$ cat src/rtl/cci_arb_pkg.sv
// Shared types for the CCI-P c0 read arbiter: tag/client widths, FSM states, mdata packing.
package cci_arb_pkg;

  // Upper bounds for the parameterised arbiter; actual widths are narrower slices.
  localparam int unsigned MaxTagW = 8;
  localparam int unsigned MaxReq  = 8;

  typedef logic [MaxTagW-1:0] t_tag;
  typedef logic [2:0]         t_client_id;

  typedef enum logic [1:0] {
    StRun,
    StDrain,
    StDrained
  } t_state;

  function automatic logic [15:0] pack_mdata(input t_tag tag);
    return {8'h00, tag};
  endfunction

endpackage

$ cat src/rtl/tag_pool.sv
// Read-tag pool: in-use bitmap, lowest-free allocator, tag-to-client owner table and
// outstanding counter.
module tag_pool
  import cci_arb_pkg::*;
#(
  parameter int unsigned TAG_W = 6
) (
  input  logic             clk_i,
  input  logic             rst_ni,
  input  logic             alloc_i,
  input  t_client_id       alloc_owner_i,
  output logic             free_avail_o,
  output logic [TAG_W-1:0] alloc_tag_o,
  input  logic             free_i,
  input  logic [TAG_W-1:0] free_tag_i,
  output logic             tag_in_use_o,
  output t_client_id       tag_owner_o,
  output logic [TAG_W:0]   outstanding_o
);

  localparam int unsigned NumTags = 2 ** TAG_W;
  localparam logic [TAG_W:0] CntOne = {{TAG_W{1'b0}}, 1'b1};

  logic [NumTags-1:0] in_use_q, in_use_d;
  logic [TAG_W:0]     outstanding_q, outstanding_d;
  t_client_id         owner_q [NumTags];

  // Priority encoder over the registered bitmap, so a tag freed this cycle is not reused
  // until the next one.
  always_comb begin
    alloc_tag_o  = '0;
    free_avail_o = 1'b0;
    for (int i = int'(NumTags) - 1; i >= 0; i--) begin
      if (!in_use_q[i]) begin
        alloc_tag_o  = TAG_W'(i);
        free_avail_o = 1'b1;
      end
    end
  end

  assign tag_in_use_o  = in_use_q[free_tag_i];
  assign tag_owner_o   = owner_q[free_tag_i];
  assign outstanding_o = outstanding_q;

  always_comb begin
    in_use_d      = in_use_q;
    outstanding_d = outstanding_q;
    if (alloc_i) begin
      in_use_d[alloc_tag_o] = 1'b1;
    end
    if (free_i) begin
      in_use_d[free_tag_i] = 1'b0;
    end
    unique case ({alloc_i, free_i})
      2'b10:   outstanding_d = outstanding_q + CntOne;
      2'b01:   outstanding_d = outstanding_q - CntOne;
      default: outstanding_d = outstanding_q;
    endcase
  end

  always_ff @(posedge clk_i or negedge rst_ni) begin
    if (!rst_ni) begin
      in_use_q      <= '0;
      outstanding_q <= '0;
    end else begin
      in_use_q      <= in_use_d;
      outstanding_q <= outstanding_d;
    end
  end

  // Owner entries are only read while the matching in-use bit is set, so no reset needed.
  always_ff @(posedge clk_i) begin
    if (alloc_i) begin
      owner_q[alloc_tag_o] <= alloc_owner_i;
    end
  end

endmodule

$ cat src/rtl/cci_rd_arbiter.sv
// Round-robin arbiter sharing the CCI-P c0 read-request channel among client engines,
// with mdata tag allocation and response routing back to the issuing client.
module cci_rd_arbiter
  import cci_arb_pkg::*;
#(
  parameter int unsigned NUM_REQ = 4,
  parameter int unsigned TAG_W   = 6,
  parameter int unsigned AW      = 64
) (
  input  logic                        CLK,
  input  logic                        RST_N,
  input  logic [NUM_REQ-1:0]          req_valid,
  input  logic [NUM_REQ-1:0][AW-1:0]  req_addr,
  output logic [NUM_REQ-1:0]          req_ready,
  output logic [NUM_REQ-1:0]          rsp_valid,
  output logic [511:0]                rsp_data,
  output logic                        c0_req_valid,
  output logic [AW-1:0]               c0_req_addr,
  output logic [15:0]                 c0_req_mdata,
  input  logic                        c0_alm_full,
  input  logic                        c0_rsp_valid,
  input  logic [15:0]                 c0_rsp_mdata,
  input  logic [511:0]                c0_rsp_data,
  input  logic                        drain,
  output logic                        drained,
  output logic [TAG_W:0]              outstanding,
  output logic                        err_unexp_rsp
);

  t_state               state_q, state_d;
  t_client_id           rr_q, rr_d;
  logic                 c0_req_valid_q;
  logic [AW-1:0]        c0_req_addr_q, c0_req_addr_d;
  logic [15:0]          c0_req_mdata_q;
  logic [NUM_REQ-1:0]   rsp_valid_q, rsp_valid_d;
  logic [511:0]         rsp_data_q;
  logic                 err_q, err_d;

  logic                 found;
  t_client_id           winner;
  int unsigned          idx;
  logic                 grant_en, accept;
  logic                 free_avail;
  logic [TAG_W-1:0]     alloc_tag;
  logic [TAG_W-1:0]     rsp_tag;
  logic                 hdr_ok, tag_in_use, rsp_hit;
  t_client_id           tag_owner;
  logic [TAG_W:0]       outstanding_cnt;

  tag_pool #(
    .TAG_W (TAG_W)
  ) u_tag_pool (
    .clk_i         (CLK),
    .rst_ni        (RST_N),
    .alloc_i       (accept),
    .alloc_owner_i (winner),
    .free_avail_o  (free_avail),
    .alloc_tag_o   (alloc_tag),
    .free_i        (rsp_hit),
    .free_tag_i    (rsp_tag),
    .tag_in_use_o  (tag_in_use),
    .tag_owner_o   (tag_owner),
    .outstanding_o (outstanding_cnt)
  );

  // Round-robin search: first requester at or after rr_q, wrapping.
  always_comb begin
    found  = 1'b0;
    winner = '0;
    idx    = 0;
    for (int k = 0; k < int'(NUM_REQ); k++) begin
      idx = (int'(rr_q) + k) % NUM_REQ;
      if (!found && req_valid[idx]) begin
        found  = 1'b1;
        winner = t_client_id'(idx);
      end
    end
  end

  assign grant_en = (state_q == StRun) && !c0_alm_full && free_avail;
  assign accept   = grant_en && found;

  always_comb begin
    req_ready     = '0;
    c0_req_addr_d = '0;
    for (int k = 0; k < int'(NUM_REQ); k++) begin
      if (accept && (winner == t_client_id'(k))) begin
        req_ready[k]  = 1'b1;
        c0_req_addr_d = req_addr[k];
      end
    end
    rr_d = accept ? t_client_id'((int'(winner) + 1) % NUM_REQ) : rr_q;
  end

  // Nonzero mdata bits above the tag can never come from us, so treat them as unexpected.
  assign rsp_tag = c0_rsp_mdata[TAG_W-1:0];
  assign hdr_ok  = (c0_rsp_mdata >> TAG_W) == 16'h0000;
  assign rsp_hit = c0_rsp_valid && hdr_ok && tag_in_use;

  always_comb begin
    rsp_valid_d = '0;
    for (int k = 0; k < int'(NUM_REQ); k++) begin
      rsp_valid_d[k] = rsp_hit && (tag_owner == t_client_id'(k));
    end
    err_d = err_q || (c0_rsp_valid && !rsp_hit);
  end

  always_comb begin
    state_d = state_q;
    unique case (state_q)
      StRun: begin
        if (drain) state_d = StDrain;
      end
      StDrain: begin
        if (!drain) begin
          state_d = StRun;
        end else if (outstanding_cnt == '0) begin
          state_d = StDrained;
        end
      end
      StDrained: begin
        if (!drain) state_d = StRun;
      end
      default: state_d = StRun;
    endcase
  end

  always_ff @(posedge CLK or negedge RST_N) begin
    if (!RST_N) begin
      state_q        <= StRun;
      rr_q           <= '0;
      c0_req_valid_q <= 1'b0;
      c0_req_addr_q  <= '0;
      c0_req_mdata_q <= '0;
      rsp_valid_q    <= '0;
      rsp_data_q     <= '0;
      err_q          <= 1'b0;
    end else begin
      state_q        <= state_d;
      rr_q           <= rr_d;
      c0_req_valid_q <= accept;
      rsp_valid_q    <= rsp_valid_d;
      err_q          <= err_d;
      if (accept) begin
        c0_req_addr_q  <= c0_req_addr_d;
        c0_req_mdata_q <= pack_mdata(t_tag'(alloc_tag));
      end
      if (rsp_hit) begin
        rsp_data_q <= c0_rsp_data;
      end
    end
  end

  assign c0_req_valid  = c0_req_valid_q;
  assign c0_req_addr   = c0_req_addr_q;
  assign c0_req_mdata  = c0_req_mdata_q;
  assign rsp_valid     = rsp_valid_q;
  assign rsp_data      = rsp_data_q;
  assign drained       = (state_q == StDrained);
  assign outstanding   = outstanding_cnt;
  assign err_unexp_rsp = err_q;

endmodule

$ cat config.mk
export PLATFORM = asap7
export DESIGN_NAME = cci_rd_arbiter
export DESIGN_NICKNAME = d
export VERILOG_FILES = /design/src/rtl/cci_arb_pkg.sv /design/src/rtl/tag_pool.sv /design/src/rtl/cci_rd_arbiter.sv
export SDC_FILE = /design/constraint.sdc
export NUM_CORES = 2
export LEC_CHECK = 0
export BUFFER_PORTS_ARGS = -buffer_cell BUFx4_ASAP7_75t_R
export CAP_MARGIN = 10
export CORE_AREA = 1.5 1.5 46 46.2
export CORNER = WC
export DETAILED_ROUTE_END_ITERATION = 10
export DIE_AREA = 0 0 47.5 47.7
export PLACE_DENSITY = 0.6
export SETUP_SLACK_MARGIN = 30.0
export SLEW_MARGIN = 10
export SYNTH_ARGS = -nofsm -noshare
export SYNTH_HDL_FRONTEND = slang
export SYNTH_HIERARCHICAL = 1
export SYNTH_MINIMUM_KEEP_SIZE = 0
export SYNTH_SLANG_ARGS = --single-unit
$ cat constraint.sdc
# times in ps, capacitances in fF
create_clock -name CLK -period 1360 [get_ports CLK]
set_input_delay 272 -clock CLK [delete_from_list [all_inputs] [get_ports CLK]]
set_output_delay 272 -clock CLK [all_outputs]
set_load 2 [all_outputs]
[Yosys cells after proc, flatten, opt, wreduce, memory -nomap -nowiden]
Memory sizes are Yosys's and may differ from the RTL's.
Index checks and enable logic that the tools add are counted.
Storage, ports and cells
  register bits: 663
  RAM bits: 192
  bits of input ports: 793
  output and inout bits: 610
  word-level logic and storage cells: 241
  memories kept: 1
Memory list
  u_tag_pool.owner_q: words 64, bits a word 3, read ports 1, clocked after Yosys merged registers in 0, wr ports 1, line tag_pool.sv:26  | t_client_id owner_q [NumTags];
Operators by class
  add/sub/neg operators: 6
  $lt $le $gt $ge: 8
  equal/unequal tests: 13
  mux-type cells: 168
  bitwise logic cells: 3
  reductions and logical operators: 32
Operators by type and width (count)
  two-way mux 6 bit: 64
  two-way mux 64 bit: 6
  two-way mux 1 bit: 81
  bitwise AND 64 bit: 1
  inverter 64 bit: 1
  OR 64 bit: 1
  logical AND 1 bit: 19
  zero test 16 bit: 1
  less-than comparator 6 x 7 -> 1 bit, second input constant: 2
  case mux 7 bit (2 select lines): 1
  demux 1 bit (select 6 bit): 2
  equality test 3 x 2 -> 1 bit, second input constant: 4
  >= comparator 6 x 1 -> 1 bit, second input constant: 2
  less-than comparator 2 x 3 -> 1 bit, second input constant: 4
  two-way mux 2 bit: 6
  binary-select mux 1 bit (select 2 bit): 4
  adder 7 x 1 -> 7 bit, second input constant: 1
  zero test 7 bit: 1
  subtractor 7 x 1 -> 7 bit, second input constant: 1
  binary-select mux 1 bit (select 6 bit): 1
  equality test 3 x 1 -> 1 bit, second input constant: 2
  zero test 3 bit: 2
  two-way mux 3 bit: 2
  case mux 2 bit (3 select lines): 1
  other kinds (11): 20

[Logic depth before layout (Yosys ltp)]
  depth in word-level cells: 72
  gate-level depth with buffers: 22
  depth with buffers taken out: 18

[Modules after synthesis]
The synthesis kept the hierarchy.
Modules (own cells, without submodules)
  cci_rd_arbiter: instances 1, cells an instance 2905, area an instance 413.416 µm², sequential area each 224.415 µm²
  tag_pool: instances 1, cells an instance 1661, area an instance 209.121 µm², sequential area each 82.902 µm²

[Worst setup path after synthesis]
OpenSTA, ideal clock, no wires.
  path type: in2reg
  from: in c0_rsp_mdata[0]
  to: reg u_tag_pool.outstanding_q[5] (netlist: u_tag_pool/outstanding_o[5])
  setup time: 34.3 ps
  arrival time: 1179.7 ps
  required time: 1325.7 ps
  slack: 146.0 ps
  cell stages on the path: 22
  buffers on the path: 5
  cells stage by stage: BUFx2 > BUFx2 > BUFx2 > NAND2x1 > OA211x2 > OR3x1 > AO33x2 > OR4x1 > INVx1 > OR4x1 > OR3x1 > INVx2 > BUFx2 > BUFx3 > AND2x2 > FAx1 > INVx1 > FAx1 > INVx1 > AND3x1 > AO32x1 > XNOR2x2
On the way
  cells in the longest elaborated chain, start to end: 5
  elaborated cells between the ends (all ways): 7
  those cells by class: 2 x eq/ne; 3 x mux; 2 x reduce/logical
RTL lines
  start: declaration: line cci_rd_arbiter.sv:22  | input logic [15:0] c0_rsp_mdata,
  binary-select mux 1 bit (select 6 bit) (*): line tag_pool.sv:41  | assign tag_in_use_o = in_use_q[free_tag_i];
  two-way mux 1 bit (not written as such) (*): line tag_pool.sv:41
  named net tag_in_use: line cci_rd_arbiter.sv:46  | logic hdr_ok, tag_in_use, rsp_hit;
  logical AND 1 bit (*): line cci_rd_arbiter.sv:98  | assign rsp_hit = c0_rsp_valid && hdr_ok && tag_in_use;
  named net rsp_hit: line cci_rd_arbiter.sv:46
  equality test 2 x 1 -> 1 bit or equality test 2 bit (tied branches): line tag_pool.sv:54  | unique case ({alloc_i, free_i})
  case mux 7 bit (2 select lines) or nonzero test 2 bit (tied branches)
  end signal: assignment: line tag_pool.sv:67  | outstanding_q <= outstanding_d;
  end: declaration: line tag_pool.sv:25  | logic [TAG_W:0] outstanding_q, outstanding_d;
The timed path passes the listed nets; every way through them passes the cells marked *. The select of a mux whose other input is x is not followed.
A chain may end at the register's enable or synchronous reset.

[Final worst setup path]
  from: reg u_tag_pool.in_use_q[42]
  to: out req_ready[3]
On the way
  cells in the longest elaborated chain, start to end: 47
RTL lines
  start: declaration: line tag_pool.sv:24  | logic [NumTags-1:0] in_use_q, in_use_d;
  start signal: assignment: line tag_pool.sv:66  | in_use_q <= in_use_d;
  two-way mux 1 bit (43 in series): line tag_pool.sv:34  | if (!in_use_q[i]) begin
  named net free_avail: line cci_rd_arbiter.sv:43  | logic free_avail;
  logical AND 1 bit: line cci_rd_arbiter.sv:80  | assign grant_en = (state_q == StRun) && !c0_alm_full && free_avail;
  logical AND 1 bit: line cci_rd_arbiter.sv:81  | assign accept = grant_en && found;
  logical AND 1 bit: line cci_rd_arbiter.sv:87  | if (accept && (winner == t_client_id'(k))) begin
  two-way mux 1 bit: line cci_rd_arbiter.sv:87
  end: declaration: line cci_rd_arbiter.sv:14  | output logic [NUM_REQ-1:0] req_ready,
The timed path passes the listed nets, and every way through them passes these cells.

==> results.yml <==
global_routing:
  globalRoute.totalOverflow: 0
  number_of_global_route_vias_before_repair: 44900
  m3_capacity_usage_during_global_routing: 0.268
  grt.m2_usage: 0.288
  grt_first_pass_wirelength_mm: 37.7
  largest_net_degree_at_the_start_of_global_routing: 119
  grt_use_m4: 0.106
  gr-usage-all-layers: 0.146
  grt.busiest_layer: "M2"
clock_tree:
  worstSkewPairLatency_ps: 133
  cts_max_level: 2
  post_cts_setup_buffer_count: 0
  tritoncts: "done"
  clock_sinks: 855
  clk_path_buf_depth: 3
  total_clock_buffers_created_by_cts: 53
  path_clk_slew_ps: 22
  clock_tree.root_cell: "BUFx16f_ASAP7_75t_R"
placement:
  place_congestion: 0.704
  io_buffers: 1392
  dpl.cell_count: 6731
  hpwl_mm: 23.3
  placed_cell_area_um2: 783
  pre_cts_slack_ps: 105
die:
  initial_utilization: 0.314
  ios: 1403
  die_height_um: 47.7
  dieArea_um2: 2270
  core-area_um2: 1980
  die_x_um: 47.5
  placement_rows: 165
timing:
  setup-violations-final: 0
  setup_slack_ps: 58.7
  setup-tns-final_ps: 0
  rsz0062_at_grt: "no"
  period_share: 0.957
  final-hold-violation-count: 0
  tightestPinTransition_ps: 300
  drv_slew: 0
  maxSlewHeadroom: 0.0622
  max_freq_mhz: 768
  clock-skew-final_ps: 16.9
  period_minus_slack_ps: 1301
critical_path:
  critical_path_buf_inv_count: 2
  crit_path_top_delay_cell: "OA211x2_ASAP7_75t_R"
  setup.worst_path.start_class: "flop"
  timing.setup.critical_path_class: "reg2out"
  end_kind: "output port"
  cp-startpoint: "u_tag_pool/in_use_q[42]"
  crit_chain: "OR2x2, OR3x1, NOR2x1, AND3x1, NAND2x1, OR5x1, AND4x1, NAND2x2, INVx6, OA211x2, AND2x2, BUFx4"
  worstPathMaxFanout: 40
  cp.arrival_ps: 1029
  cpLargestDelayFamily: "simple AND/OR/NAND/NOR gates"
  slowest_delay_ps: 129
  crit-reg2reg-launch: "u_tag_pool/in_use_q[42]"
  required_ps: 1088
worst_hold_path:
  hold_path_class: "reg2reg"
  launch_instance_of_the_worst_min_delay_path: "u_tag_pool/owner_q[43][0]"
drt:
  routedLengthm2_mm: 9.04
  vias_per_cell: 7.89
  drt-wirelength-per-cell_um: 4.24
  m4_wirelength_mm: 5.21
  drt-initial-drc-count: 1570
  detailed_routed_wire_length_on_m3_mm: 12.4
  drcViolationCount: 0
  ant_nets: 0
  vias: 53900
  drt-pass1-iter-count: 5
  total_routed_length_mm: 29.0
power_and_ir_drop:
  power.density_nw_per_um2: 1820
  report.power.total_mw: 1.48
  peak_vdd_ir_mv: 1.22
  p_leak_nw: 11000
outcome:
  status: "finished, final reports clean"
cells_and_area:
  areaGrowthSynthToFinish_pct: 30.5
  post-route-cell-area_um2: 813
  fillerInstances: 9812
  final_cell_count_no_fill: 6830
  final_layout_size_suffix_gt1_frac: 0.429
  final_stage_net_count: 7174
  antennaDiodeCount: 0
logic_synthesis:
  ys_ff_latch: 855
  ys.warnings.count: 33
  synth_seq_area_share: 0.494
  synth_area_um2: 623
  synth.avg_cell_area_um2: 0.136
  ys_async_sr_fraction: 0.775
  synth.lib_cells_used.distinct: 42
  ys_dominant_reg_cell: "DFFASRHQNx1_ASAP7_75t_R"
  synth_cells: 4566
job:
  maxCapViolations: 0
==> power breakdown <==
group | switching, mW | internal (mW)
clock network | 0.227 | 0.325
registers | 0.0200 | 0.466
logic | 0.236 | 0.194
==> layout by cell type (no fill, tap or decap), types with 15 or more instances in the layout <==
| master | n |
|---|---|
| OR2x2_ASAP7_75t_R | 29 |
| AO33x2_ASAP7_75t_R | 16 |
| BUFx4_ASAP7_75t_R | 1390 |
| OAI21x1_ASAP7_75t_R | 29 |
| OA21x2_ASAP7_75t_R | 186 |
| AO221x1_ASAP7_75t_R | 56 |
| AOI22x1_ASAP7_75t_R | 48 |
| OR4x1_ASAP7_75t_R | 50 |
| OA22x2_ASAP7_75t_R | 54 |
| OA211x2_ASAP7_75t_R | 319 |
| BUFx5_ASAP7_75t_R | 15 |
| AO21x2_ASAP7_75t_R | 21 |
| BUFx24_ASAP7_75t_R | 51 |
| NAND2x1_ASAP7_75t_R | 294 |
| AND2x2_ASAP7_75t_R | 538 |
| NOR2x1_ASAP7_75t_R | 50 |
| DFFHQNx1_ASAP7_75t_R | 192 |
| BUFx2_ASAP7_75t_R | 33 |
| OR3x1_ASAP7_75t_R | 93 |
| DFFASRHQNx1_ASAP7_75t_R | 663 |
| AO21x1_ASAP7_75t_R | 624 |
| INVx1_ASAP7_75t_R | 770 |
| BUFx3_ASAP7_75t_R | 17 |
| AND3x1_ASAP7_75t_R | 91 |
| TIEHIx1_ASAP7_75t_R | 663 |
==> synth_stat cells (3+ instances only) <==
cell type                count  share of area
INVx1_ASAP7_75t_R          775          0.054
DFFASRHQNx1_ASAP7_75t_R    663           0.40
AO21x1_ASAP7_75t_R         624          0.088
AND2x2_ASAP7_75t_R         538          0.076
BUFx2_ASAP7_75t_R          333          0.039
OA211x2_ASAP7_75t_R        318          0.060
NAND2x1_ASAP7_75t_R        294          0.041
DFFHQNx1_ASAP7_75t_R       192          0.090
OA21x2_ASAP7_75t_R         186          0.030
OR3x1_ASAP7_75t_R           94          0.013
AND3x1_ASAP7_75t_R          91          0.013
AO221x1_ASAP7_75t_R         57          0.013
OA22x2_ASAP7_75t_R          54          0.013
NOR2x1_ASAP7_75t_R          50         0.0070
OR4x1_ASAP7_75t_R           50         0.0082
AOI22x1_ASAP7_75t_R         48          0.011
OAI21x1_ASAP7_75t_R         29         0.0054
OR2x2_ASAP7_75t_R           29         0.0041
BUFx3_ASAP7_75t_R           23         0.0032
AO21x2_ASAP7_75t_R          21         0.0034
AO33x2_ASAP7_75t_R          16         0.0037
OA31x2_ASAP7_75t_R          11         0.0039
BUFx6f_ASAP7_75t_R          10         0.0023
AND4x1_ASAP7_75t_R           9         0.0015
AND2x4_ASAP7_75t_R           7         0.0016
AOI21x1_ASAP7_75t_R          7         0.0013
BUFx12f_ASAP7_75t_R          6         0.0025
XNOR2x2_ASAP7_75t_R          6         0.0015
AO32x1_ASAP7_75t_R           3        0.00056
INVx2_ASAP7_75t_R            3        0.00028
==> cell type report <==
class,count,area (um^2),share of cell area
multi-input combinational,2558,252,0.310
tie,674,29.5,0.0363
sequential,855,307,0.378
clock inverter,24,3.22,0.00397
timing repair buffer,1458,150,0.185
tap,413,12.0,0.0148
clock buffer,69,24.5,0.0301
inverter,779,34.3,0.0423
==> worst paths after layout <==
path                                                to  slack [ps]  depth (start not counted)
hold / removal               u_tag_pool/owner_q[43][0]          80                          1
min in group asynchronous                rsp_data[189]         133                          1
hold reg to reg              u_tag_pool/owner_q[43][0]          80                          1
setup / recovery                          req_ready[3]          59                         12
setup reg to reg           u_tag_pool/outstanding_o[5]         225                         18
max in group asynchronous                 rsp_data[40]         802                          3
==> logic make-up after synthesis <==
group           synth area share
other cells             0.000211
compound gates             0.235
buf+inv                    0.102
fa+ha+maj               0.000656
flops                      0.494
simple gates               0.166
xor+xnor                 0.00180
==> timing repair <==
action / 4_1_cts / 5_1_grt
gates resized for setup: 0 / 2
hold buffers: 0 / 0
endpoints found under the setup margin: 2 / 3
pin swaps: 1 / 0
cloned: 1 / 0
==> through the flow <==
step	hold slack, ps	util
floorplan	77.5	-
global placement	79.3	0.395
detailed placement	80.0	0.395
CTS	80.3	0.409
global route	81.6	0.410
finish	79.9	0.410
==> sequential cells by signal, indices dropped and copies added, names as in the netlist <==
signal	cells
u_tag_pool/in_use_q	64
c0_req_mdata	6
c0_req_valid	1
u_tag_pool/outstanding_o	7
rsp_data	512
rsp_valid	4
rr_q	2
state_q	2
u_tag_pool/owner_q	192
c0_req_addr	64
err_unexp_rsp	1
==> routing by layer <==
layer | share of wire | vias up
M7 | 0 | -
M6 | 0.00028 | 4
M5 | 0.080 | 12
M4 | 0.18 | 1137
M3 | 0.43 | 5144
M2 | 0.31 | 29800
M1 | - | 17800
Note: power is estimated with default switching activity, not from simulation.
